This run uses the ASAP7 PDK with modified .lib files. The gates' delay, capacitance and power values were changed, so the results differ from those of the original ASAP7. The other PDK files (.lef, .gds, wire RC) are unchanged.

## config.mk

```make
export PLATFORM = asap7
export DESIGN_NAME = bus_arbiter
export DESIGN_NICKNAME = d
export VERILOG_FILES = /design/src/rtl/bus_pkg.sv /design/src/rtl/rr_pick.sv /design/src/rtl/bus_arbiter.sv
export SDC_FILE = /design/constraint.sdc
export NUM_CORES = 1
export LEC_CHECK = 0
export BUFFER_PORTS_ARGS = -buffer_cell BUFx2_ASAP7_75t_R
export CORE_UTILIZATION = 45
export CORNER = TC
export DETAILED_ROUTE_END_ITERATION = 7
export GPL_ROUTABILITY_DRIVEN = 1
export PLACE_DENSITY = 0.81
export SLEW_MARGIN = 20
export SYNTH_ARGS = -nofsm -noshare
export SYNTH_HDL_FRONTEND = slang
export SYNTH_SLANG_ARGS = --single-unit
export TC_NLDM_LIB_FILES = /design/modified/asap7sc7p5t_AO_RVT_TT_nldm_211120.lib /design/modified/asap7sc7p5t_INVBUF_RVT_TT_nldm_220122.lib /design/modified/asap7sc7p5t_OA_RVT_TT_nldm_211120.lib /design/modified/asap7sc7p5t_SIMPLE_RVT_TT_nldm_211120.lib /design/modified/asap7sc7p5t_SEQ_RVT_TT_nldm_220123.lib
```

## constraint.sdc

```tcl
# times in ps, capacitances in fF
create_clock -name clk -period 380 [get_ports clk]
set_clock_uncertainty 15 [all_clocks]
set_input_delay 76 -clock clk [delete_from_list [all_inputs] [get_ports clk]]
set_output_delay 76 -clock clk [all_outputs]
set_load 10 [all_outputs]
```

## src/rtl/bus_pkg.sv

```systemverilog
// Shared definitions for the system bus: widths, control encodings and
// arbiter state encodings.
package bus_pkg;

  localparam int unsigned NMASTERS = 8;
  localparam int unsigned dwidth   = 32;
  localparam int unsigned cwidth   = 3;
  localparam int unsigned CNT_W    = 8;

  typedef enum logic [2:0] {
    CTRL_NONE  = 3'd0,
    CTRL_READ  = 3'd1,
    CTRL_WRITE = 3'd2,
    CTRL_ACK   = 3'd3
  } ctrl_e;

  typedef enum logic [1:0] {
    ST_IDLE  = 2'd0,
    ST_GRANT = 2'd1,
    ST_TURN  = 2'd2
  } arb_state_e;

endpackage

```

## src/rtl/rr_pick.sv

```systemverilog
// Combinational round-robin picker.
// Ports:
//   eligible : candidate vector, one bit per requester
//   last     : index of the most recent winner; search starts at last+1
//   winner   : index of the first eligible bit at or after last+1 (wrapping)
//   any      : high when at least one bit of eligible is set
// N must be a power of two so the index addition wraps naturally.
module rr_pick #(
  parameter int unsigned N = 8,
  parameter int unsigned W = $clog2(N)
) (
  input  logic [N-1:0] eligible,
  input  logic [W-1:0] last,
  output logic [W-1:0] winner,
  output logic         any
);

  logic [W-1:0] idx;

  // Walk last+1 .. last+N; the first hit wins, later hits are ignored.
  always_comb begin
    winner = '0;
    any    = 1'b0;
    idx    = '0;
    for (int k = 1; k <= int'(N); k++) begin
      idx = last + W'(k);
      if (!any && eligible[idx]) begin
        winner = idx;
        any    = 1'b1;
      end
    end
  end

endmodule

```

## src/rtl/bus_arbiter.sv

```systemverilog
// Round-robin shared-bus arbiter with bus multiplexer and hold watchdog.
// Ports:
//   clk, reset    : clock, asynchronous active-low reset
//   req           : per-master bus request (bit 7 is the CPU)
//   m_data/m_ctrl : concatenated master data/control outputs
//   ack           : registered one-hot grant (or zero)
//   bus_data/ctrl : shared bus, driven from the registered owner
//   owner         : index of the current owner
//   owner_valid   : high while a grant is active
//   timeout_err   : one-cycle pulse when a grant is forcibly released
module bus_arbiter #(
  parameter int unsigned NMASTERS = bus_pkg::NMASTERS,
  parameter int unsigned dwidth   = bus_pkg::dwidth,
  parameter int unsigned cwidth   = bus_pkg::cwidth,
  parameter int unsigned TIMEOUT  = 255
) (
  input  logic                         clk,
  input  logic                         reset,
  input  logic [NMASTERS-1:0]          req,
  input  logic [NMASTERS*dwidth-1:0]   m_data,
  input  logic [NMASTERS*cwidth-1:0]   m_ctrl,
  output logic [NMASTERS-1:0]          ack,
  output logic [dwidth-1:0]            bus_data,
  output logic [cwidth-1:0]            bus_ctrl,
  output logic [2:0]                   owner,
  output logic                         owner_valid,
  output logic                         timeout_err
);

  import bus_pkg::arb_state_e;
  import bus_pkg::ST_IDLE;
  import bus_pkg::ST_GRANT;
  import bus_pkg::ST_TURN;
  import bus_pkg::CTRL_NONE;
  import bus_pkg::CNT_W;

  localparam int unsigned OW = 3;

  arb_state_e          state_q, state_d;
  logic [OW-1:0]       owner_q, owner_d;
  logic [OW-1:0]       last_q, last_d;
  logic [NMASTERS-1:0] ack_q, ack_d;
  logic [NMASTERS-1:0] mask_q, mask_d;
  logic [CNT_W-1:0]    cnt_q, cnt_d;
  logic                valid_q, valid_d;
  logic                terr_q, terr_d;

  logic [OW-1:0]       pick_winner;
  logic                pick_any;

  // Masked-off masters have timed out and must drop req once before competing.
  rr_pick #(.N(NMASTERS), .W(OW)) u_pick (
    .eligible (req & ~mask_q),
    .last     (last_q),
    .winner   (pick_winner),
    .any      (pick_any)
  );

  // State register.
  always_ff @(posedge clk or negedge reset) begin
    if (!reset) begin
      state_q <= ST_IDLE;
      owner_q <= '0;
      last_q  <= OW'(NMASTERS - 1);
      ack_q   <= '0;
      mask_q  <= '0;
      cnt_q   <= '0;
      valid_q <= 1'b0;
      terr_q  <= 1'b0;
    end else begin
      state_q <= state_d;
      owner_q <= owner_d;
      last_q  <= last_d;
      ack_q   <= ack_d;
      mask_q  <= mask_d;
      cnt_q   <= cnt_d;
      valid_q <= valid_d;
      terr_q  <= terr_d;
    end
  end

  // Next-state and registered-output logic.
  always_comb begin
    state_d = state_q;
    owner_d = owner_q;
    last_d  = last_q;
    ack_d   = ack_q;
    cnt_d   = cnt_q;
    valid_d = valid_q;
    terr_d  = 1'b0;
    // A mask bit survives only while its master keeps requesting.
    mask_d  = mask_q & req;

    unique case (state_q)
      ST_IDLE: begin
        if (pick_any) begin
          owner_d = pick_winner;
          ack_d   = NMASTERS'(1) << pick_winner;
          valid_d = 1'b1;
          cnt_d   = '0;
          state_d = ST_GRANT;
        end
      end
      ST_GRANT: begin
        if (!req[owner_q]) begin
          ack_d   = '0;
          valid_d = 1'b0;
          last_d  = owner_q;
          state_d = ST_TURN;
        end else if (cnt_q == CNT_W'(TIMEOUT - 1)) begin
          // This edge is the TIMEOUT-th cycle of the grant: force release.
          ack_d           = '0;
          valid_d         = 1'b0;
          terr_d          = 1'b1;
          mask_d[owner_q] = 1'b1;
          last_d          = owner_q;
          state_d         = ST_TURN;
        end else if (cnt_q != CNT_W'(TIMEOUT)) begin
          cnt_d = cnt_q + CNT_W'(1);
        end
      end
      ST_TURN: begin
        state_d = ST_IDLE;
      end
      default: begin
        state_d = ST_IDLE;
      end
    endcase
  end

  // Bus mux from the registered owner; idle bus reads as zero / CTRL_NONE.
  always_comb begin
    bus_data = '0;
    bus_ctrl = cwidth'(CTRL_NONE);
    if (valid_q) begin
      for (int i = 0; i < int'(NMASTERS); i++) begin
        if (owner_q == OW'(i)) begin
          bus_data = m_data[i*dwidth +: dwidth];
          bus_ctrl = m_ctrl[i*cwidth +: cwidth];
        end
      end
    end
  end

  assign ack         = ack_q;
  assign owner       = owner_q;
  assign owner_valid = valid_q;
  assign timeout_err = terr_q;

endmodule
```

## asap7_excerpts/config.mk

```make
# Excerpt of asap7/config.mk
# The design's config.mk overrides what is set with ?=.
export DONT_USE_CELLS          = *x1p*_ASAP7* *xp*_ASAP7*
export DONT_USE_CELLS          += SDF* ICG*
export MIN_ROUTING_LAYER       ?= M2
export MIN_CLK_ROUTING_LAYER   ?= M4
export MAX_ROUTING_LAYER       ?= M7
```

## asap7_excerpts/tech.lef

```lef
# Excerpt of asap7/lef/asap7_tech_1x_201209.lef
LAYER M1
  TYPE ROUTING ;
  DIRECTION VERTICAL ;
  PITCH 0.036 ;
  WIDTH 0.018 ;
END M1
LAYER M2
  TYPE ROUTING ;
  DIRECTION HORIZONTAL ;
  WIDTH 0.018 ;
  PITCH 0.045 0.036 ;
END M2
LAYER M3
  TYPE ROUTING ;
  DIRECTION VERTICAL ;
  PITCH 0.036 ;
  WIDTH 0.018 ;
END M3
LAYER M4
  TYPE ROUTING ;
  DIRECTION HORIZONTAL ;
  PITCH 0.048 ;
  WIDTH 0.024 ;
END M4
LAYER M5
  TYPE ROUTING ;
  DIRECTION VERTICAL ;
  PITCH 0.048 ;
  WIDTH 0.024 ;
END M5
LAYER M6
  TYPE ROUTING ;
  DIRECTION HORIZONTAL ;
  PITCH 0.064 ;
  WIDTH 0.032 ;
END M6
LAYER M7
  TYPE ROUTING ;
  DIRECTION VERTICAL ;
  PITCH 0.064 ;
  WIDTH 0.032 ;
  TYPE ROUTING ;
  DIRECTION VERTICAL ;
END M7
# Excerpt of asap7/lef/asap7sc7p5t_28_R_1x_220121a.lef
SITE asap7sc7p5t
  CLASS CORE ;
  SIZE 0.054 BY 0.270 ;
END asap7sc7p5t
```

## asap7_excerpts/setRC.tcl

```tcl
# Excerpt of asap7/setRC.tcl
# Resistance in kohm and capacitance in fF, per um of wire. Final timing uses extracted values instead.
set_layer_rc -layer M2 -resistance 4.62311E-02 -capacitance 1.84542E-01
set_layer_rc -layer M3 -resistance 3.63251E-02 -capacitance 1.53955E-01
set_layer_rc -layer M4 -resistance 2.03083E-02 -capacitance 1.89434E-01
set_layer_rc -layer M5 -resistance 1.93005E-02 -capacitance 1.71593E-01
set_layer_rc -layer M6 -resistance 1.18619E-02 -capacitance 1.76146E-01
set_layer_rc -layer M7 -resistance 1.25311E-02 -capacitance 1.47030E-01
set_wire_rc -signal -resistance 3.23151E-02 -capacitance 1.73323E-01
set_wire_rc -clock -resistance 5.13971E-02 -capacitance 1.44549E-01
```

## asap7_excerpts/modified/cells.lib

```liberty
/* Modified .lib (not the original ASAP7 values) */
/* Excerpt of the modified library that the flow read. It holds, for a selection of cell families,
   the type with the most total area after synthesis of the first run. It also covers part of the
   worst setup path after layout of the first run. Delay tables are given for some arcs of that
   path, cut to the rows and columns near its slews and loads. Where several tables fit an arc's
   edges, the slowest sets its delay; tables that set no delay on this path are left out. The other
   tables are samples, cut to their first index points. Units and nominal conditions, the same in
   each file, are given once. Everything else is left out. */
/* /design/modified/asap7sc7p5t_AO_RVT_TT_nldm_211120.lib (modified) */
library (asap7sc7p5t_AO_RVT_TT_nldm_211120) {
  delay_model : table_lookup;
  capacitive_load_unit (1,ff);
  leakage_power_unit : "1pW";
  time_unit : "1ps";
  voltage_unit : "1V";
  input_threshold_pct_fall : 50;
  input_threshold_pct_rise : 50;
  nom_voltage : 0.7;
  output_threshold_pct_fall : 50;
  output_threshold_pct_rise : 50;
  slew_lower_threshold_pct_fall : 10;
  slew_lower_threshold_pct_rise : 10;
  slew_upper_threshold_pct_fall : 90;
  slew_upper_threshold_pct_rise : 90;
  lu_table_template (delay_template_7x7_x1) {
    variable_1 : input_net_transition;
    variable_2 : total_output_net_capacitance;
  }
  power_lut_template (power_template_7x7_x1) {
    variable_1 : input_transition_time;
    variable_2 : total_output_net_capacitance;
  }
  cell (AO221x1_ASAP7_75t_R) {
    area : 0.1458;
    pin (Y) {
      direction : output;
      function : "(A1 * A2) + (B1 * B2) + (C)";
      max_capacitance : 46.08;
      timing () {
        related_pin : "C";
        timing_sense : positive_unate;
        timing_type : combinational;
        when : "(A1 * !A2 * !B1 * !B2)";
        cell_rise (delay_template_7x7_x1) {
          index_1 ("5, 10");
          index_2 ("0.72, 1.44");
          values ( \
            "10.1235, 11.9756", \
            "11.1373, 12.9868" \
          );
        }
      }
    }
    pin (A1) {
      direction : input;
      capacitance : 0.382247;
      rise_capacitance : 0.376586;
      fall_capacitance : 0.382247;
    }
    pin (A2) {
      direction : input;
      capacitance : 0.354461;
      rise_capacitance : 0.352668;
      fall_capacitance : 0.354461;
    }
    pin (B1) {
      direction : input;
      capacitance : 0.419447;
      rise_capacitance : 0.419292;
      fall_capacitance : 0.419447;
    }
    pin (B2) {
      direction : input;
      capacitance : 0.392813;
      rise_capacitance : 0.392813;
      fall_capacitance : 0.388318;
    }
    pin (C) {
      direction : input;
      capacitance : 0.390143;
      rise_capacitance : 0.384954;
      fall_capacitance : 0.390143;
    }
  }
  cell (AO32x1_ASAP7_75t_R) {
    area : 0.11664;
    leakage_power () {
      value : 160.58;
    }
    pin (Y) {
      direction : output;
      function : "(A1 * A2 * A3) + (B1 * B2)";
      max_capacitance : 46.08;
      internal_power () {
        related_pin : "B2";
        when : "(!A1 * !A2 * !A3 * B1)";
        rise_power (power_template_7x7_x1) {
          index_1 ("5, 10, 20");
          index_2 ("0.72, 1.44, 2.88");
          values ( \
            "0.0688311, 0.0713275, 0.0738997", \
            "0.06714, 0.0696076, 0.0722448", \
            "0.0645451, 0.0663882, 0.0683373" \
          );
        }
      }
    }
    pin (A1) {
      direction : input;
      capacitance : 0.406943;
      rise_capacitance : 0.403794;
      fall_capacitance : 0.406943;
    }
    pin (A2) {
      direction : input;
      capacitance : 0.337666;
      rise_capacitance : 0.337666;
      fall_capacitance : 0.334677;
    }
    pin (A3) {
      direction : input;
      capacitance : 0.376915;
      rise_capacitance : 0.376915;
      fall_capacitance : 0.373451;
    }
    pin (B1) {
      direction : input;
      capacitance : 0.358871;
      rise_capacitance : 0.358871;
      fall_capacitance : 0.35886;
    }
    pin (B2) {
      direction : input;
      capacitance : 0.324918;
      rise_capacitance : 0.324918;
      fall_capacitance : 0.320334;
    }
  }
}
/* /design/modified/asap7sc7p5t_INVBUF_RVT_TT_nldm_220122.lib (modified) */
library (asap7sc7p5t_INVBUF_RVT_TT_nldm_211120) {
  lu_table_template (delay_template_7x7_x1) {
    variable_1 : input_net_transition;
    variable_2 : total_output_net_capacitance;
  }
  cell (BUFx2_ASAP7_75t_R) {
    area : 0.0729;
    leakage_power () {
      value : 253.752;
    }
    pin (Y) {
      direction : output;
      function : "A";
      max_capacitance : 92.16;
    }
    pin (A) {
      direction : input;
      capacitance : 0.480851;
      rise_capacitance : 0.480851;
      fall_capacitance : 0.480807;
    }
  }
  cell (BUFx3_ASAP7_75t_R) {
    area : 0.08748;
    pin (Y) {
      direction : output;
      function : "A";
      max_capacitance : 92.16;
      timing () {
        related_pin : "A";
        timing_sense : positive_unate;
        timing_type : combinational;
        cell_rise (delay_template_7x7_x1) {
          index_1 ("20, 40, 80");
          index_2 ("11.52, 23.04");
          values ( \
            "27.4613, 39.6014", \
            "31.7801, 43.9072", \
            "37.4955, 49.6452" \
          );
        }
      }
    }
    pin (A) {
      direction : input;
      capacitance : 0.566631;
      rise_capacitance : 0.566631;
      fall_capacitance : 0.566609;
    }
  }
  cell (INVx1_ASAP7_75t_R) {
    area : 0.04374;
    leakage_power () {
      value : 49.624;
    }
    pin (Y) {
      direction : output;
      function : "!A";
      max_capacitance : 46.08;
      timing () {
        related_pin : "A";
        timing_sense : negative_unate;
        timing_type : combinational;
        cell_rise (delay_template_7x7_x1) {
          index_1 ("5, 10");
          index_2 ("0.72, 1.44, 2.88");
          values ( \
            "4.55872, 6.49523, 10.2798", \
            "5.74158, 7.66649, 11.4265" \
          );
        }
      }
    }
    pin (A) {
      direction : input;
      capacitance : 0.588932;
      rise_capacitance : 0.588932;
      fall_capacitance : 0.588665;
    }
  }
}
/* /design/modified/asap7sc7p5t_OA_RVT_TT_nldm_211120.lib (modified) */
library (asap7sc7p5t_OA_RVT_TT_nldm_211120) {
  lu_table_template (delay_template_7x7_x1) {
    variable_1 : input_net_transition;
    variable_2 : total_output_net_capacitance;
  }
  power_lut_template (power_template_7x7_x1) {
    variable_1 : input_transition_time;
    variable_2 : total_output_net_capacitance;
  }
  cell (OA21x2_ASAP7_75t_R) {
    area : 0.10206;
    leakage_power () {
      value : 220.499;
    }
    pin (Y) {
      direction : output;
      function : "(A1 * B) + (A2 * B)";
      max_capacitance : 92.16;
      timing () {
        related_pin : "A2";
        timing_sense : positive_unate;
        timing_type : combinational;
        cell_rise (delay_template_7x7_x1) {
          index_1 ("5, 10, 20");
          index_2 ("1.44, 2.88");
          values ( \
            "10.4492, 12.3223", \
            "11.199, 13.0727", \
            "12.7916, 14.6823" \
          );
        }
      }
      internal_power () {
        related_pin : "B";
        when : "(!A1 * A2)";
        rise_power (power_template_7x7_x1) {
          index_1 ("5, 10, 20");
          index_2 ("1.44, 2.88");
          values ( \
            "0.168199, 0.176327", \
            "0.164614, 0.172497", \
            "0.160561, 0.164211" \
          );
        }
      }
    }
    pin (A1) {
      direction : input;
      capacitance : 0.471481;
      rise_capacitance : 0.465073;
      fall_capacitance : 0.471481;
    }
    pin (A2) {
      direction : input;
      capacitance : 0.497157;
      rise_capacitance : 0.496335;
      fall_capacitance : 0.497157;
    }
    pin (B) {
      direction : input;
      capacitance : 0.486756;
      rise_capacitance : 0.486756;
      fall_capacitance : 0.480344;
    }
  }
}
/* /design/modified/asap7sc7p5t_SIMPLE_RVT_TT_nldm_211120.lib (modified) */
library (asap7sc7p5t_SIMPLE_RVT_TT_nldm_211120) {
  lu_table_template (delay_template_7x7_x1) {
    variable_1 : input_net_transition;
    variable_2 : total_output_net_capacitance;
  }
  cell (AND2x2_ASAP7_75t_R) {
    area : 0.08748;
    leakage_power () {
      value : 208.203;
    }
    pin (Y) {
      direction : output;
      function : "(A * B)";
      max_capacitance : 92.16;
    }
    pin (A) {
      direction : input;
      capacitance : 0.396327;
      rise_capacitance : 0.396327;
      fall_capacitance : 0.385484;
    }
    pin (B) {
      direction : input;
      capacitance : 0.431584;
      rise_capacitance : 0.43134;
      fall_capacitance : 0.431584;
    }
  }
  cell (AND3x1_ASAP7_75t_R) {
    area : 0.08748;
    pin (Y) {
      direction : output;
      function : "(A * B * C)";
      max_capacitance : 46.08;
      timing () {
        related_pin : "A";
        timing_sense : positive_unate;
        timing_type : combinational;
        cell_rise (delay_template_7x7_x1) {
          index_1 ("20, 40, 80, 160");
          index_2 ("5.76, 11.52, 23.04");
          values ( \
            "39.4081, 58.1768, 95.4406", \
            "43.5798, 62.3177, 99.5923", \
            "49.2262, 68.2118, 105.516", \
            "56.9836, 75.9576, 113.646" \
          );
        }
      }
    }
    pin (A) {
      direction : input;
      capacitance : 0.483599;
      rise_capacitance : 0.483064;
      fall_capacitance : 0.483599;
    }
    pin (B) {
      direction : input;
      capacitance : 0.453472;
      rise_capacitance : 0.453472;
      fall_capacitance : 0.443703;
    }
    pin (C) {
      direction : input;
      capacitance : 0.452878;
      rise_capacitance : 0.452878;
      fall_capacitance : 0.442207;
    }
  }
  cell (NAND2x1_ASAP7_75t_R) {
    area : 0.08748;
    leakage_power () {
      value : 117.694;
    }
    pin (Y) {
      direction : output;
      function : "(!A) + (!B)";
      max_capacitance : 46.08;
      timing () {
        related_pin : "A";
        timing_sense : negative_unate;
        timing_type : combinational;
        cell_rise (delay_template_7x7_x1) {
          index_1 ("5, 10, 20");
          index_2 ("0.72, 1.44, 2.88");
          values ( \
            "8.30168, 10.673, 15.2982", \
            "9.674, 12.1232, 16.733", \
            "12.6006, 15.0036, 19.6705" \
          );
        }
      }
    }
    pin (A) {
      direction : input;
      capacitance : 1.02979;
      rise_capacitance : 1.02979;
      fall_capacitance : 0.99213;
    }
    pin (B) {
      direction : input;
      capacitance : 1.02994;
      rise_capacitance : 1.0284;
      fall_capacitance : 1.02994;
    }
  }
  cell (NOR2x1_ASAP7_75t_R) {
    area : 0.08748;
    leakage_power () {
      value : 96.8341;
    }
    pin (Y) {
      direction : output;
      function : "(!A * !B)";
      max_capacitance : 46.08;
      timing () {
        related_pin : "A";
        timing_sense : negative_unate;
        timing_type : combinational;
        cell_rise (delay_template_7x7_x1) {
          index_1 ("5, 10, 20");
          index_2 ("0.72, 1.44");
          values ( \
            "5.98252, 7.79102", \
            "6.95173, 8.77451", \
            "8.49057, 10.5189" \
          );
        }
      }
    }
    pin (A) {
      direction : input;
      capacitance : 1.04141;
      rise_capacitance : 1.00229;
      fall_capacitance : 1.04141;
    }
    pin (B) {
      direction : input;
      capacitance : 1.05787;
      rise_capacitance : 1.05787;
      fall_capacitance : 1.0553;
    }
  }
  cell (OR3x1_ASAP7_75t_R) {
    area : 0.08748;
    leakage_power () {
      value : 182.755;
    }
    pin (Y) {
      direction : output;
      function : "(A) + (B) + (C)";
      max_capacitance : 46.08;
      timing () {
        related_pin : "A";
        timing_sense : positive_unate;
        timing_type : combinational;
        cell_rise (delay_template_7x7_x1) {
          index_1 ("5, 10, 20");
          index_2 ("0.72, 1.44, 2.88");
          values ( \
            "10.7768, 13.2556, 17.9664", \
            "12.1341, 14.6083, 19.3264", \
            "14.4629, 16.943, 21.6664" \
          );
        }
      }
    }
    pin (A) {
      direction : input;
      capacitance : 0.550103;
      rise_capacitance : 0.550103;
      fall_capacitance : 0.548153;
    }
    pin (B) {
      direction : input;
      capacitance : 0.514348;
      rise_capacitance : 0.503821;
      fall_capacitance : 0.514348;
    }
    pin (C) {
      direction : input;
      capacitance : 0.514614;
      rise_capacitance : 0.503105;
      fall_capacitance : 0.514614;
    }
  }
  cell (TIEHIx1_ASAP7_75t_R) {
    area : 0.04374;
    leakage_power () {
      value : 1.15742;
    }
    pin (H) {
      direction : output;
      function : "1";
    }
  }
  cell (XNOR2x2_ASAP7_75t_R) {
    area : 0.16038;
    leakage_power () {
      value : 316.96;
    }
    pin (Y) {
      direction : output;
      function : "(A * B) + (!A * !B)";
      max_capacitance : 92.16;
      timing () {
        related_pin : "A";
        timing_sense : positive_unate;
        timing_type : combinational;
        when : "B";
        cell_rise (delay_template_7x7_x1) {
          index_1 ("5, 10");
          index_2 ("1.44, 2.88, 5.76");
          values ( \
            "12.5127, 14.6244, 18.2508", \
            "13.1724, 15.2839, 18.911" \
          );
        }
      }
    }
    pin (A) {
      direction : input;
      capacitance : 0.778124;
      rise_capacitance : 0.774714;
      fall_capacitance : 0.778124;
    }
    pin (B) {
      direction : input;
      capacitance : 0.752278;
      rise_capacitance : 0.752278;
      fall_capacitance : 0.668616;
    }
  }
}
/* /design/modified/asap7sc7p5t_SEQ_RVT_TT_nldm_220123.lib (modified) */
library (asap7sc7p5t_SEQ_RVT_TT_nldm_220123) {
  lu_table_template (delay_template_7x7) {
    variable_1 : input_net_transition;
    variable_2 : total_output_net_capacitance;
  }
  power_lut_template (passive_power_template_7x1) {
    variable_1 : input_transition_time;
  }
  cell (DFFASRHQNx1_ASAP7_75t_R) {
    area : 0.37908;
    leakage_power () {
      value : 565.568;
    }
    pin (QN) {
      direction : output;
      function : "IQN";
      max_capacitance : 46.08;
      timing () {
        related_pin : "CLK";
        timing_sense : non_unate;
        timing_type : rising_edge;
        cell_rise (delay_template_7x7) {
          index_1 ("5, 10, 20");
          index_2 ("0.72, 1.44, 2.88");
          values ( \
            "31.2845, 34.4483, 39.651", \
            "32.3365, 35.4993, 40.7055", \
            "34.3833, 37.5567, 42.7573" \
          );
        }
      }
    }
    pin (CLK) {
      direction : input;
      capacitance : 0.41198;
      rise_capacitance : 0.41198;
      fall_capacitance : 0.410375;
      internal_power () {
        when : "(!D * !RESETN * !SETN * !QN)";
        rise_power (passive_power_template_7x1) {
          index_1 ("5, 10");
          values ( \
            "0.162879, 0.161106" \
          );
        }
      }
    }
    pin (D) {
      direction : input;
      capacitance : 0.499894;
      rise_capacitance : 0.499894;
      fall_capacitance : 0.497292;
    }
    pin (RESETN) {
      direction : input;
      capacitance : 0.658413;
      rise_capacitance : 0.658413;
      fall_capacitance : 0.656218;
    }
    pin (SETN) {
      direction : input;
      capacitance : 0.960711;
      rise_capacitance : 0.958744;
      fall_capacitance : 0.960711;
    }
    ff (IQN,IQNN) {
      clear : "!SETN";
      clocked_on : "CLK";
      next_state : "!D";
      preset : "!RESETN";
    }
  }
}
```

# results with the modified .lib
## Yosys cells after proc, flatten, opt, wreduce, memory -nomap -nowiden

Index checks and enable logic that the tools add are counted.

- Flip-flop bits (word level): 34
- Bits of input ports: 290
- Output and inout port bits: 48

- Add/sub/neg operators: 8
- Order comparisons: 10
- Equality and inequality tests: 16
- Shift-type cells: 1
- Mux-type cells: 79
- Bitwise logic cells: 4
- Reduce and logical (&&, ||, !) cells: 23

Operators with widths:

| cell | count |
|---|---|
| 32-bit two-way mux | 9 |
| 8-bit two-way mux | 10 |
| 3-bit two-way mux | 19 |
| 3-bit by 4-bit less-than comparator with 1-bit output (second input constant) | 9 |
| 8-bit case mux with 2 select lines | 2 |
| 1-bit binary-select mux with 3-bit select | 9 |
| 1-bit two-way mux | 24 |
| 8-bit bitwise AND | 2 |
| 3-bit adder (second input constant) | 4 |
| 3-bit equality test (second input constant) | 4 |
| 8-bit by 1-bit adder with 8-bit output (second input constant) | 1 |
| 8-bit equality test (second input constant) | 1 |
| 1-bit logical AND | 8 |
| 2-bit inequality test (second input constant) | 4 |
| 8-bit inequality test (second input constant) | 1 |
| 8-bit inverter | 1 |
| 8-bit bitwise OR | 1 |
| 1-bit by 3-bit << shifter with 8-bit output (first input constant) | 1 |
| 1-bit zero test | 7 |
| 3-bit by 2-bit adder with 3-bit output (second input constant) | 2 |
| 3-bit by 2-bit equality test with 1-bit output (second input constant) | 2 |
| 2-bit two-way mux | 3 |
| 2-bit AND reduction | 3 |
| 5-bit AND reduction | 1 |
| 13 further kinds | 13 |

## Longest topological paths before layout

Gate-level depths: netlist of the first run.

- Depth after elaboration: 29
- Depth in mapped cells: 12

## By module

A second synthesis of the first run with hierarchy kept.

- Cell total of the unflattened synthesis: 603
- Area, all modules: 70.465 sq um

By module, submodules not included:

| module | times used | cells an instance | area each (sq um) | seq. area each (sq um) |
|---|---|---|---|---|
| bus_arbiter | 1 | 487 | 58.889 | 12.889 |
| rr_pick | 1 | 116 | 11.577 | 0.000 |

## Least setup slack after synthesis of the first run

Ideal clock, no wire load.

- Path kind: flip-flop to output port
- From: register owner_q[1], in the netlist owner[1]
- To: output bus_data[24]
- Arrival time: 208.6 ps
- Setup slack: 80.4 ps
- Cell stages (with the launch flop): 8
- Path through: DFFASRHQNx1 BUFx2 INVx1 AND3x1 BUFx2 BUFx2 AO221x1 OA21x2

- Word-level cells in the longest chain between the ends: 10
- Elaborated cells on any way between the ends: 17
- Those cells by class: eq/ne (7); mux (9); reduce/logical (1)

Ends and longest elaborated chain:

| what | RTL line | RTL |
|---|---|---|
| from (decl) | bus_arbiter.sv:40 | `logic [OW-1:0] owner_q, owner_d;` |
| from (signal assigned) | bus_arbiter.sv:72 | `owner_q <= owner_d;` |
| 3-bit zero test | bus_arbiter.sv:137 | `if (owner_q == OW'(i)) begin` |
| 32-bit two-way mux (7 in a row) | bus_arbiter.sv:137 |  |
| 32-bit two-way mux * | bus_arbiter.sv:137 |  |
| 32-bit two-way mux * | bus_arbiter.sv:135 | `if (valid_q) begin` |
| to (decl) | bus_arbiter.sv:23 | `output logic [dwidth-1:0] bus_data,` |

Every way passes the cells marked *; elsewhere a longest branch is shown, timed or not.

## Final worst setup path of the first run

- From: register owner_q[2], in the netlist owner[2]
- To: output bus_data[12]

Same word-level chain as after synthesis.

## Use of the excerpt's cells after synthesis of the first run

Instances and area:

| cell type | count | area (sq um) |
|---|---|---|
| DFFASRHQNx1 | 34 | 12.889 |
| AO32x1 | 81 | 9.448 |
| AO221x1 | 47 | 6.853 |
| OA21x2 | 60 | 6.124 |
| BUFx2 | 55 | 4.010 |
| AND2x2 | 29 | 2.537 |
| OR3x1 | 29 | 2.537 |
| NAND2x1 | 18 | 1.575 |
| AND3x1 | 17 | 1.487 |
| INVx1 | 34 | 1.487 |
| NOR2x1 | 10 | 0.875 |
| XNOR2x2 | 3 | 0.481 |
| BUFx3 | 3 | 0.262 |
| TIEHIx1 | 1 | 0.044 |
| other types (24) | 110 | 14.595 |
| total | 531 | 65.202 |

## Cell delays on the worst setup path of the routed design of the first run

With extracted wires. A load is pins plus wire; the timer also models wire resistance, so a delay can differ from the table's value at that load.

- Path kind: flip-flop to output port
- Launch clock arrival: 42.4 ps

Arcs:

| cell type | timing arc | edge in and out | input wire delay (ps) | input slew (ps) | fanout | load (fF) | cell delay (ps) | arrival at the output (ps) |
|---|---|---|---|---|---|---|---|---|
| DFFASRHQNx1 | CLK -> QN | rise -> rise | 0.0 | 16.0 | 2 | 1.72 | 37.7 | 80.1 |
| BUFx6f | A -> Y | rise -> rise | 0.1 | 17.7 | 49 | 32.25 | 28.1 | 108.3 |
| AND3x1 | A -> Y | rise -> rise | 6.2 | 48.4 | 16 | 9.02 | 54.4 | 168.8 |
| BUFx3 | A -> Y | rise -> rise | 0.5 | 72.9 | 21 | 12.40 | 34.7 | 204.0 |
| AO22x1 | B1 -> Y | rise -> rise | 5.5 | 39.4 | 1 | 0.75 | 15.7 | 225.2 |
| AO221x1 | C -> Y | rise -> rise | 0.1 | 8.1 | 1 | 0.80 | 10.9 | 236.2 |
| OA21x2 | A2 -> Y | rise -> rise | 0.1 | 8.5 | 1 | 0.90 | 10.2 | 246.5 |
| BUFx2 | A -> Y | rise -> rise | 0.2 | 7.0 | 1 | 10.31 | 27.8 | 274.5 |

- Arrival time: 276.1 ps
- Data required time: 289.0 ps
- Setup slack: 12.9 ps

# results with the modified .lib
==> metrics, run 1 <==
initial core utilization=45.78%; final total power=between 1500 and 2000 uW; total leakage power=0.1091 uW; clock latency on the worst-skew pair=43 ps; max incr delay on CP=54 ps; share of final-layout standard cells stronger than drive strength 1=56.37%; signal arrival time at the worst endpoint=276 ps; sequential area share after synthesis=about a fifth; setup-violating endpoint count in the final report=0; Setup TNS=0 ps; post-detailed-routing wire length=2721 um; Die Y=14.04 um; detailed-route vias per instance=around 8.4; number of global-route vias before repair=7471; total M3 wirelength after detailed routing=1188 um; clock tree buffer depth=2; Mean Syn Cell Area=between 0.1 and 0.15 um^2; via count of the routed design=7962; Slew headroom=43.18%; required time of the critical path=just under 300 ps; RSZ-0062 raised after global routing=false; RePlAce Congestion=0.7487; cell-by-cell trace of the critical path=BUFx6f, AND3x1, BUFx3, AO22x1, AO221x1, OA21x2, BUFx2; DRC violation total after the first TritonRoute iteration=349; Cells after Synth=531; final-layout worst hold slack=23.28 ps; kind of cell with the highest combined delay on the critical path=buffers and inverters; # diodes=0; growth of design area from synthesis to finish=38.26%; post-synthesis sequential element count=34; first-pass GRT wire length=3932 um; number of instances on the worst hold path=1; Remaining DRCs=0; cts-stage hold buffer count=0; Reg2Reg Depth=9; post-synthesis cell area=65.20 um^2; crit path buf inv count=3; commonest register cell after synthesis=DFFASRHQNx1_ASAP7_75t_R; GRT Overall Usage=16.04%; transition time of the tightest slew-check pin=181.8 ps; Setup Crit Path Kind=reg2out; area enclosed by the die boundary=~200 um^2; clock transition at the register clock pins on the worst setup and hold paths after CTS=roughly 16 ps; H-tree levels=2; Netlist cell types=38; number of clock sinks=34; Core Footprint=between 100 and 150 um^2; DRT Pass-1 Iters=4; uppermost signal routing layer after detailed routing=M6; status=finished, final reports clean; count of boundary I/O pins=338; number of resized instances in the post-cts repair step=0; Startpoint Class=flip-flop; total half-perimeter wirelength after legalization and detailed placement=2212 um; pin count of the biggest net entering global routing=50; Final Hold Viols=0; CTS buffer count=5; reported max-cap violation count=0; port bufs=337; Crit. path cell count=7; routed length on M2=673 um; residual antenna-violating net count after detailed routing=0; clk root buf=BUFx4_ASAP7_75t_R; M4 wirelength from detailed routing=553 um; Period Utilization, post-route=a little over nine tenths; Tmin final=367.1 ps; async set or reset register ratio after synthesis=100.0%; detail-routed net length per standard cell=a little under 3 um; Crit Path Max Fanout=49; final max-slew violation count=0; Max Fclk=2.724 GHz; number of standard-cell rows in the floorplan=44; total power density per cell area=19750 nW/um^2; final layout net count=1144; TritonCTS clock tree=done; global-route congestion overflow total=0; worst min-delay path category=reg2reg; yosys warns=1; critical-path cell with the highest stage delay=AND3x1_ASAP7_75t_R; horizontal extent of the die=14.04 um; worst voltage drop across the vdd grid=0.005275 V; endpoint kind of the worst setup timing path=output port; post-CTS setup buffers=0
-- per-stage QoR --
stage	util [%]	setup slack [ps]	instance area (um^2)	std cells
4_1_cts	63.30	19.84	90.15	943
3_5_place_dp	62.73	66.35	89.33	935
3_3_place_gp	62.73	68.06	89.33	935
6_report	63.30	12.93	90.15	943
5_1_grt	63.30	8.533	90.15	943
2_1_floorplan	-	80.38	66.65	564
-- Yosys cell counts, types with 8 or more instances --
master,n,area [um^2]
OA211x2_ASAP7_75t_R,13,1.516
AOI211x1_ASAP7_75t_R,8,1.400
OR3x1_ASAP7_75t_R,29,2.537
AO221x1_ASAP7_75t_R,47,6.853
AND2x2_ASAP7_75t_R,29,2.537
AO22x1_ASAP7_75t_R,11,1.443
BUFx2_ASAP7_75t_R,55,4.010
OA21x2_ASAP7_75t_R,60,6.124
NAND2x1_ASAP7_75t_R,18,1.575
DFFASRHQNx1_ASAP7_75t_R,34,12.89
NOR2x1_ASAP7_75t_R,10,0.8748
INVx1_ASAP7_75t_R,34,1.487
AO21x1_ASAP7_75t_R,18,1.575
AO222x2_ASAP7_75t_R,8,1.400
AO32x1_ASAP7_75t_R,81,9.448
AND3x1_ASAP7_75t_R,17,1.487
-- layer usage --
layer | global-route usage, % | up-vias
M5 | 9.868 | 3
M7 | 0 | -
M6 | 0 | 0
M2 | 28.09 | 3867
M1 | - | 2761
M3 | 29.98 | 1046
M4 | 11.57 | 285
-- layout by cell type, fill, tap and decap left out, types with 6 or more instances in the layout --
| cell type | netlist | routed |
|---|---|---|
| AOI21x1_ASAP7_75t_R | 6 | 6 |
| OR3x1_ASAP7_75t_R | 29 | 29 |
| AND3x1_ASAP7_75t_R | 17 | 17 |
| BUFx2_ASAP7_75t_R | 55 | 338 |
| AO32x1_ASAP7_75t_R | 81 | 81 |
| AND2x2_ASAP7_75t_R | 29 | 29 |
| TIEHIx1_ASAP7_75t_R | 1 | 34 |
| OA211x2_ASAP7_75t_R | 13 | 13 |
| AO221x1_ASAP7_75t_R | 47 | 47 |
| DFFASRHQNx1_ASAP7_75t_R | 34 | 34 |
| BUFx3_ASAP7_75t_R | 3 | 9 |
| OA21x2_ASAP7_75t_R | 60 | 60 |
| AO21x1_ASAP7_75t_R | 18 | 18 |
| NOR2x1_ASAP7_75t_R | 10 | 10 |
| AO222x2_ASAP7_75t_R | 8 | 8 |
| NAND2x1_ASAP7_75t_R | 18 | 18 |
| AOI211x1_ASAP7_75t_R | 8 | 8 |
| AO22x1_ASAP7_75t_R | 11 | 11 |
| INVx1_ASAP7_75t_R | 34 | 34 |
-- worst register-to-register path: stages, from the launching register on --
cell	delay, ps
DFFASRHQNx1_ASAP7_75t_R	84
XNOR2x2_ASAP7_75t_R	33
OA211x2_ASAP7_75t_R	19
OR3x1_ASAP7_75t_R	29
OA211x2_ASAP7_75t_R	23
AND4x2_ASAP7_75t_R	21
AND2x4_ASAP7_75t_R	16
OR4x1_ASAP7_75t_R	34
NOR2x1_ASAP7_75t_R	16
AO32x1_ASAP7_75t_R	15
-- power by group --
group | switching [uW] | internal (uW) | total (uW)
registers | 38.5 | 66.8 | 105
clock network | 32.9 | 35.4 | 68.2
logic | 996 | 611 | 1610
total | 1070 | 713 | 1780
-- final timing paths --
check                      startpoint           end  slack (ps)
hold reg to reg              cnt_q[4]      cnt_q[4]          23
setup reg to reg            last_q[0]        ack[1]          63
setup / recovery             owner[2]  bus_data[12]          13
min in group asynchronous       reset        ack[6]          42
max in group asynchronous       reset     last_q[2]         260
hold / removal               cnt_q[4]      cnt_q[4]          23
-- layout make-up --
cell class,count,area [um^2]
well taps,88,2.566
multi-input cells,397,45.34
inverters,35,1.545
clock inverters,1,0.05832
flip-flops and latches,34,12.89
fillers,767,52.27
tie cells,34,1.487
clock buffers,7,0.7582
repair buffers,347,25.50
-- flip-flops by register name, indices dropped and copies added (netlist names) --
signal       count
ack              8
cnt_q            8
mask_q           8
last_q           3
owner            3
state_q          2
owner_valid      1
timeout_err      1
-- cells by family (layout without fill, tap and decap cells) --
family / count (synthesis) / count (layout) / share of synthesized area [%]
AND/OR/NAND/NOR: 127 / 127 / 18.36
XOR/XNOR: 5 / 5 / 1.252
other: 1 / 34 / 0.06708
AO/OA/AOI/OAI: 265 / 265 / 49.93
buffers and inverters: 99 / 390 / 10.62
flip-flops: 34 / 34 / 19.77
Power figures use the tool's default switching activity.
==> run 2, diff against run 1 <==
--- a/config.mk
+++ b/config.mk
@@ -10,7 +10,7 @@
 export CORNER = TC
 export DETAILED_ROUTE_END_ITERATION = 7
 export GPL_ROUTABILITY_DRIVEN = 1
-export PLACE_DENSITY = 0.81
+export PLACE_DENSITY = 0.83
 export SLEW_MARGIN = 20
 export SYNTH_ARGS = -nofsm -noshare
 export SYNTH_HDL_FRONTEND = slang
# results with the modified .lib
==> run 2 against run 1 <==
  * Worst setup slack worse by 4.8 ps
  * Sequential power hardly changed
  * Non-clock buffer count is 3 higher
  * Via count is 0.97% lower
  * Total power is 0.35% lower
  * Critical path type unchanged
  * Global-route usage is 0.48 points lower
  * Design area is 0.27% higher
  * Hold slack worse by 0.23 ps
  * Largest power group unchanged
  * Clock power is 8.1% lower
  * Utilization is 0.17 points higher
==> metrics, run 2 (synthesized netlist as in run 1, its figures left out) <==
Placement Setup Slack=59.28 ps (-7.062 ps); number of standard-cell rows in the floorplan=44 (unchanged); Startpoint Class=flip-flop; launch point of the worst path=owner[1]; total power density per cell area=19630 nW/um^2 (-0.62%); Int Pwr=707.0 uW (-0.81%); minimum setup slack among reg-to-reg paths=59 ps (-4 ps); cell area after layout=90.40 um^2 (+0.27%); portion of total power attributed to combinational logic=90.4% (about the same); area enclosed by the die boundary=197.0 um^2 (unchanged); clk root buf=BUFx4_ASAP7_75t_R; final max-slew violation count=0 (unchanged); reported max-cap violation count=0 (unchanged); global-route congestion overflow total=0 (unchanged); worst voltage drop across the vdd grid=0.004585 V (-13%); share of final-layout standard cells stronger than drive strength 1=56.53% (+0.15 points); setup-violating endpoint count in the final report=0 (unchanged); number of global-route vias before repair=7224 (-3.3%); post-CTS setup buffers=0 (unchanged); CTS buffer count=5 (unchanged); detailed-route vias per instance=8.335 (-1.3%); GRT Overall Usage=15.56% (-0.48 points); Reg2Reg Depth=9 (unchanged); Worst Setup EP=bus_data[31]; Max Fclk=2.689 GHz (-1.3%); fill cell count=816 (+6.4%); total leakage power=0.1098 uW (+0.62%); signal arrival time at the worst endpoint=281 ps (+5 ps); commonest non-fill, non-tap cells in the layout=337 x BUFx2_ASAP7_75t_R, 81 x AO32x1_ASAP7_75t_R, 60 x OA21x2_ASAP7_75t_R; beginning of the worst register-to-register path=last_q[0]; cts-stage hold buffer count=0 (unchanged); most common library cell in the layout ignoring fill and taps=BUFx2_ASAP7_75t_R; final critical-path setup slack=8.124 ps (-4.802 ps); port bufs=337 (unchanged); Setup Crit Path Kind=reg2out; M4 wirelength from detailed routing=519 um (-6.1%); number of resized instances in the post-cts repair step=0 (unchanged); clock latency on the worst-skew pair=43 ps (about the same); Period Utilization, post-route=97.86% (+1.3 points); Final Hold Viols=0 (unchanged); Core Footprint=142.4 um^2 (unchanged); end-of-flow core utilization=63.47% (+0.17 points); Crit Path Max Fanout=28 (-43%); switching power total=1067 uW (about the same); total half-perimeter wirelength after legalization and detailed placement=2159 um (-2.4%); Tmin final=371.9 ps (+4.802 ps); detail-routed net length per standard cell=2.796 um (-3.1%); horizontal extent of the die=14.04 um (unchanged); residual antenna-violating net count after detailed routing=0 (unchanged); pin count of the biggest net entering global routing=42 (-16%); routed length on M2=716 um (+6.4%); total cell area at the placement stage=89.65 um^2 (+0.36%); r2r endpoint=cnt_q[5]; endpoint kind of the worst setup timing path=output port; Slew headroom=60.63% (+17 points); RSZ-0062 raised after global routing=false; DRC violation total after the first TritonRoute iteration=253 (-28%); post-detailed-routing wire length=2645 um (-2.8%); initial core utilization=45.78% (unchanged); H-tree levels=2 (unchanged); Die Y=14.04 um (unchanged); Remaining DRCs=0 (unchanged); transition time of the tightest slew-check pin=126.0 ps (-55.84 ps); Setup TNS=0 ps (unchanged); number of clock sinks=34 (unchanged); RePlAce Congestion=0.6633 (-11%); DRT Pass-1 Iters=4 (unchanged); share of power burned in the clock network=3.5% (-0.3 points); Switching Fraction=60.15% (+0.19 points); TritonCTS clock tree=done; # diodes=0 (unchanged); uppermost signal routing layer after detailed routing=M7; final layout net count=1147 (+0.26%); first-pass GRT wire length=3805 um (-3.2%); status=finished, final reports clean; via count of the routed design=7885 (-0.97%); count of boundary I/O pins=338 (unchanged); growth of design area from synthesis to finish=38.64%; worst min-delay path category=reg2reg; total M3 wirelength after detailed routing=1090 um (-8.2%); clock transition at the register clock pins on the worst setup and hold paths after CTS=17 ps (about the same); clock tree buffer depth=2 (unchanged); part of the power in registers=6.0% (about the same); required time of the critical path=289 ps (about the same)
[run 2: worst min path at each step]
stage                     depth (start not counted)      from  slack (ps)       end
after CTS                                         1  cnt_q[4]          23  cnt_q[4]
after floorplan                                   1  cnt_q[4]          21  cnt_q[4]
final                                             1  cnt_q[4]          23  cnt_q[4]
after global routing                              1  cnt_q[4]          24  cnt_q[4]
after global placement                            1  cnt_q[4]          23  cnt_q[4]
after detailed placement                          2  cnt_q[7]          23  cnt_q[7]
[run 2: cell type report]
type	instances	area (um^2)	share of cell area, %
Clock buffer	5	0.5103	0.5645
Tap cell	88	2.566	2.839
Sequential cell	34	12.89	14.26
Multi-Input combinational cell	397	45.34	50.16
Tie cell	34	1.487	1.645
Inverter	35	1.545	1.710
Clock inverter	3	0.2333	0.2581
Timing Repair Buffer	350	25.82	28.56
[run 2: routing by layer]
metal | up-vias | track usage, %
M1 | 2768 | -
M2 | 3898 | 29.89
M3 | 953 | 27.03
M4 | 262 | 9.961
M5 | 2 | 10.65
M6 | 2 | 0
M7 | - | 0
[run 2: critical path: stages (launching register included)]
cell	delay, ps
DFFASRHQNx1_ASAP7_75t_R	64
INVx1_ASAP7_75t_R	25
AND3x1_ASAP7_75t_R	39
BUFx3_ASAP7_75t_R	36
AO22x1_ASAP7_75t_R	18
AO221x1_ASAP7_75t_R	10
OA21x2_ASAP7_75t_R	10
BUFx2_ASAP7_75t_R	28
[run 2: power by group through the flow]
| stage | sequential, uW | clock, uW | combinational, uW |
|---|---|---|---|
| after floorplan | 81.7 | 0 | 1400 |
| after global placement | 107 | 0 | 1580 |
| after detailed placement | 108 | 0 | 1590 |
| after CTS | 107 | 64.1 | 1590 |
| after global routing | 110 | 67.3 | 1650 |
| final | 107 | 62.7 | 1600 |
[run 2: per-stage QoR]
stage | hold WS [ps] | std cells | total power [uW]
after detailed placement | 23.18 | 938 | 1697
after floorplan | 21.17 | 564 | 1478
final | 23.05 | 946 | 1774
after global placement | 22.63 | 938 | 1689
after global routing | 23.90 | 946 | 1828
after CTS | 22.91 | 946 | 1764
==> run 3, diff against run 2 <==
--- a/config.mk
+++ b/config.mk
@@ -5,12 +5,12 @@
 export SDC_FILE = /design/constraint.sdc
 export NUM_CORES = 1
 export LEC_CHECK = 0
+export ABC_AREA = 1
 export BUFFER_PORTS_ARGS = -buffer_cell BUFx2_ASAP7_75t_R
-export CORE_UTILIZATION = 45
+export CORE_UTILIZATION = 25
 export CORNER = TC
 export DETAILED_ROUTE_END_ITERATION = 7
 export GPL_ROUTABILITY_DRIVEN = 1
-export PLACE_DENSITY = 0.83
 export SLEW_MARGIN = 20
 export SYNTH_ARGS = -nofsm -noshare
 export SYNTH_HDL_FRONTEND = slang
# results with the modified .lib
==> run 3 against run 2 <==
  * Combinational power grew 2%
  * Worst setup slack better by 8.2 ps
  * Fmax is 2.3% higher
  * Non-clock buffer count up 1
  * Clock-buffer cell count up 2
  * Sequential share of layout area down 1.2 points
  * Via count fell by 2.3%
  * Total power grew 4.2%
  * Design area grew 8.9%
  * Cell count is 11% higher
  * Critical path depth stayed put
  * Utilization down 28 points
  * Critical path type unchanged
==> metrics, run 3 <==
Period Utilization, post-route=95.70% (-2.2 points); signal arrival time at the worst endpoint=273 ps (-8 ps); CTS buffer count=5 (unchanged); async set or reset register ratio after synthesis=100.0% (unchanged); horizontal extent of the die=18.81 um (+34%); total power density per cell area=18790 nW/um^2 (-4.3%); clock latency on the worst-skew pair=43 ps (about the same); reported max-cap violation count=0 (unchanged); fill cell count=1419 (+74%); clock tree buffer depth=2 (unchanged); cts-stage hold buffer count=0 (unchanged); endpoint kind of the worst setup timing path=output port; final max-slew violation count=0 (unchanged); number of resized instances in the post-cts repair step=0 (unchanged); final layout net count=1221 (+6.5%); Tmin final=363.7 ps (-8.209 ps); number of clock sinks=34 (unchanged); Placement Setup Slack=60.61 ps (+1.328 ps); Startpoint Class=flip-flop; growth of design area from synthesis to finish=39.35%; post-synthesis sequential element count=34 (unchanged); worst min-delay path category=reg2reg; post-synthesis cell area=70.63 um^2 (+8.3%); final-layout worst hold slack=16.85 ps (-6.205 ps); RSZ-0062 raised after global routing=false; Crit Path Max Fanout=23 (-18%); Final Hold Viols=0 (unchanged); total leakage power=0.1176 uW (+7.2%); sequential area share after synthesis=18.25% (-1.5 points); TritonCTS clock tree=done; worst voltage drop across the vdd grid=0.005505 V (+20%); cell with the most instances after synthesis=AO221x1_ASAP7_75t_R; transition time of the tightest slew-check pin=119.9 ps (-6.067 ps); RePlAce Congestion=0.5922 (-11%); first-pass GRT wire length=4064 um (+6.8%); most area-hungry cell type in the Yosys netlist=DFFASRHQNx1_ASAP7_75t_R; number of standard-cell rows in the floorplan=61 (+39%); Core Footprint=275.7 um^2 (+94%); clk root buf=BUFx4_ASAP7_75t_R; port bufs=337 (unchanged); setup-violating endpoint count in the final report=0 (unchanged); detailed-route vias per instance=7.308 (-12%); global-route congestion overflow total=0 (unchanged); cell types with the highest counts after synthesis=77 x AO221x1_ASAP7_75t_R, 60 x OAI21x1_ASAP7_75t_R, 59 x INVx1_ASAP7_75t_R, 41 x AND2x2_ASAP7_75t_R, 40 x OA21x2_ASAP7_75t_R; post-detailed-routing wire length=2921 um (+10%); H-tree levels=2 (unchanged); clock transition at the register clock pins on the worst setup and hold paths after CTS=18 ps (about the same); flip-flop and latch area=12.89 um^2 (unchanged); share of final-layout standard cells stronger than drive strength 1=49.79% (-6.7 points); initial core utilization=25.62% (-20 points); final critical-path setup slack=16.33 ps (+8.209 ps); Max Fclk=2.750 GHz (+2.3%); count of boundary I/O pins=338 (unchanged); pin count of the biggest net entering global routing=37 (-12%); required time of the critical path=289 ps (about the same); Synth area leaders=DFFASRHQNx1_ASAP7_75t_R 18%, AO221x1_ASAP7_75t_R 16%, OAI21x1_ASAP7_75t_R 9.9%; Remaining DRCs=0 (unchanged); area share of the largest cell type after synthesis=18.25% (-1.5 points); Mean Syn Cell Area=0.1203 um^2 (-2.0%); commonest non-fill, non-tap cells in the layout=337 x BUFx2_ASAP7_75t_R, 77 x AO221x1_ASAP7_75t_R, 60 x OAI21x1_ASAP7_75t_R; Multi-input gate area=50.04 um^2 (+10%); number of global-route vias before repair=6934 (-4.0%); yosys warns=1 (unchanged); area enclosed by the die boundary=353.7 um^2 (+80%); Die Y=18.81 um (+34%); total half-perimeter wirelength after legalization and detailed placement=2451 um (+14%); Cells after Synth=587 (+11%); most common library cell in the layout ignoring fill and taps=BUFx2_ASAP7_75t_R; # diodes=0 (unchanged); post-CTS setup buffers=0 (unchanged); status=finished, final reports clean; Setup Crit Path Kind=reg2out; Setup TNS=0 ps (unchanged); Netlist cell types=35 (-7.9%); via count of the routed design=7703 (-2.3%); residual antenna-violating net count after detailed routing=0 (unchanged); final total power=1849 uW (+4.2%); commonest register cell after synthesis=DFFASRHQNx1_ASAP7_75t_R; DRC violation total after the first TritonRoute iteration=247 (-2.4%); GRT Overall Usage=9.322% (-6.2 points); Slew headroom=62.52% (+1.9 points); DRT Pass-1 Iters=4 (unchanged); detail-routed net length per standard cell=2.771 um (-0.88%)
==> run 3: cell count changes after synthesis, moves of 12 or more <==
cell	delta
AND2x2_ASAP7_75t_R	+12
AO21x1_ASAP7_75t_R	+17
AO221x1_ASAP7_75t_R	+30
AO22x1_ASAP7_75t_R	+23
AO32x1_ASAP7_75t_R	-73
AOI21x1_ASAP7_75t_R	+31
BUFx2_ASAP7_75t_R	-19
INVx1_ASAP7_75t_R	+25
NOR2x1_ASAP7_75t_R	+22
OA211x2_ASAP7_75t_R	-13
OA21x2_ASAP7_75t_R	-20
OAI21x1_ASAP7_75t_R	+55
OR3x1_ASAP7_75t_R	-24
==> run 3: worst max-delay path, cell delays in order (launching register included) <==
cell and delay, ps:
DFFASRHQNx1_ASAP7_75t_R 55, AND3x1_ASAP7_75t_R 38, BUFx3_ASAP7_75t_R 34, AND2x2_ASAP7_75t_R 22, AO221x1_ASAP7_75t_R 19, AO221x1_ASAP7_75t_R 17, OA21x2_ASAP7_75t_R 11, BUFx2_ASAP7_75t_R 26
==> run 3: final cells by class <==
class,instances,area share [%]
multi-input cells,436,50.84
repair buffers,351,26.39
flip-flops and latches,34,13.10
well taps,122,3.615
inverters,69,3.304
tie cells,34,1.511
clock buffers,7,1.170
clock inverters,1,0.07407
==> run 3: final timing paths <==
path | start | end | slack (ps) | cells past startpoint
worst max-delay path | owner[0] | bus_data[14] | 16 | 7
worst min-delay path | owner_valid | owner_valid | 17 | 1
worst max register to register | last_q[0] | ack[4] | 74 | 12
worst min register to register | owner_valid | owner_valid | 17 | 1
max in group asynchronous | reset | last_q[1] | 263 | 1
min in group asynchronous | reset | timeout_err | 41 | 1
==> run 3: per-layer routing <==
metal  up-vias  GRT usage [%]  routed length (um)  part of all wire (%)
M7           -              0                   0                     0
M6           0              0                   1                 0.034
M5           4          4.216                 299                    10
M4         240          5.372                 509                    17
M3         794          16.08                1138                    39
M2        3822          20.69                 972                    33
M1        2843              -                   -                     -
==> run 3: report_power, final <==
part	total, uW	switching (uW)	leakage [uW]	internal (uW)
logic	1640	1080	0.104	561
registers	113	44.1	0.0101	68.7
clock network	97.3	37.6	0.00309	59.7
==> run 3: logic make-up after synthesis <==
kind of cell	synth area share, %
AND/OR/NAND/NOR	17.90
other	0.06193
buffers and inverters	10.84
AO/OA/AOI/OAI	50.68
XOR/XNOR	2.271
flip-flops	18.25
==> run 3: through the flow <==
stage               area (um^2)  util, %  instances
detailed placement        97.19    35.25       1046
global route              98.42    35.70       1054
floorplan                 72.07        -        620
finish                    98.42    35.70       1054
CTS                       98.42    35.70       1054
global placement          97.19    35.25       1046
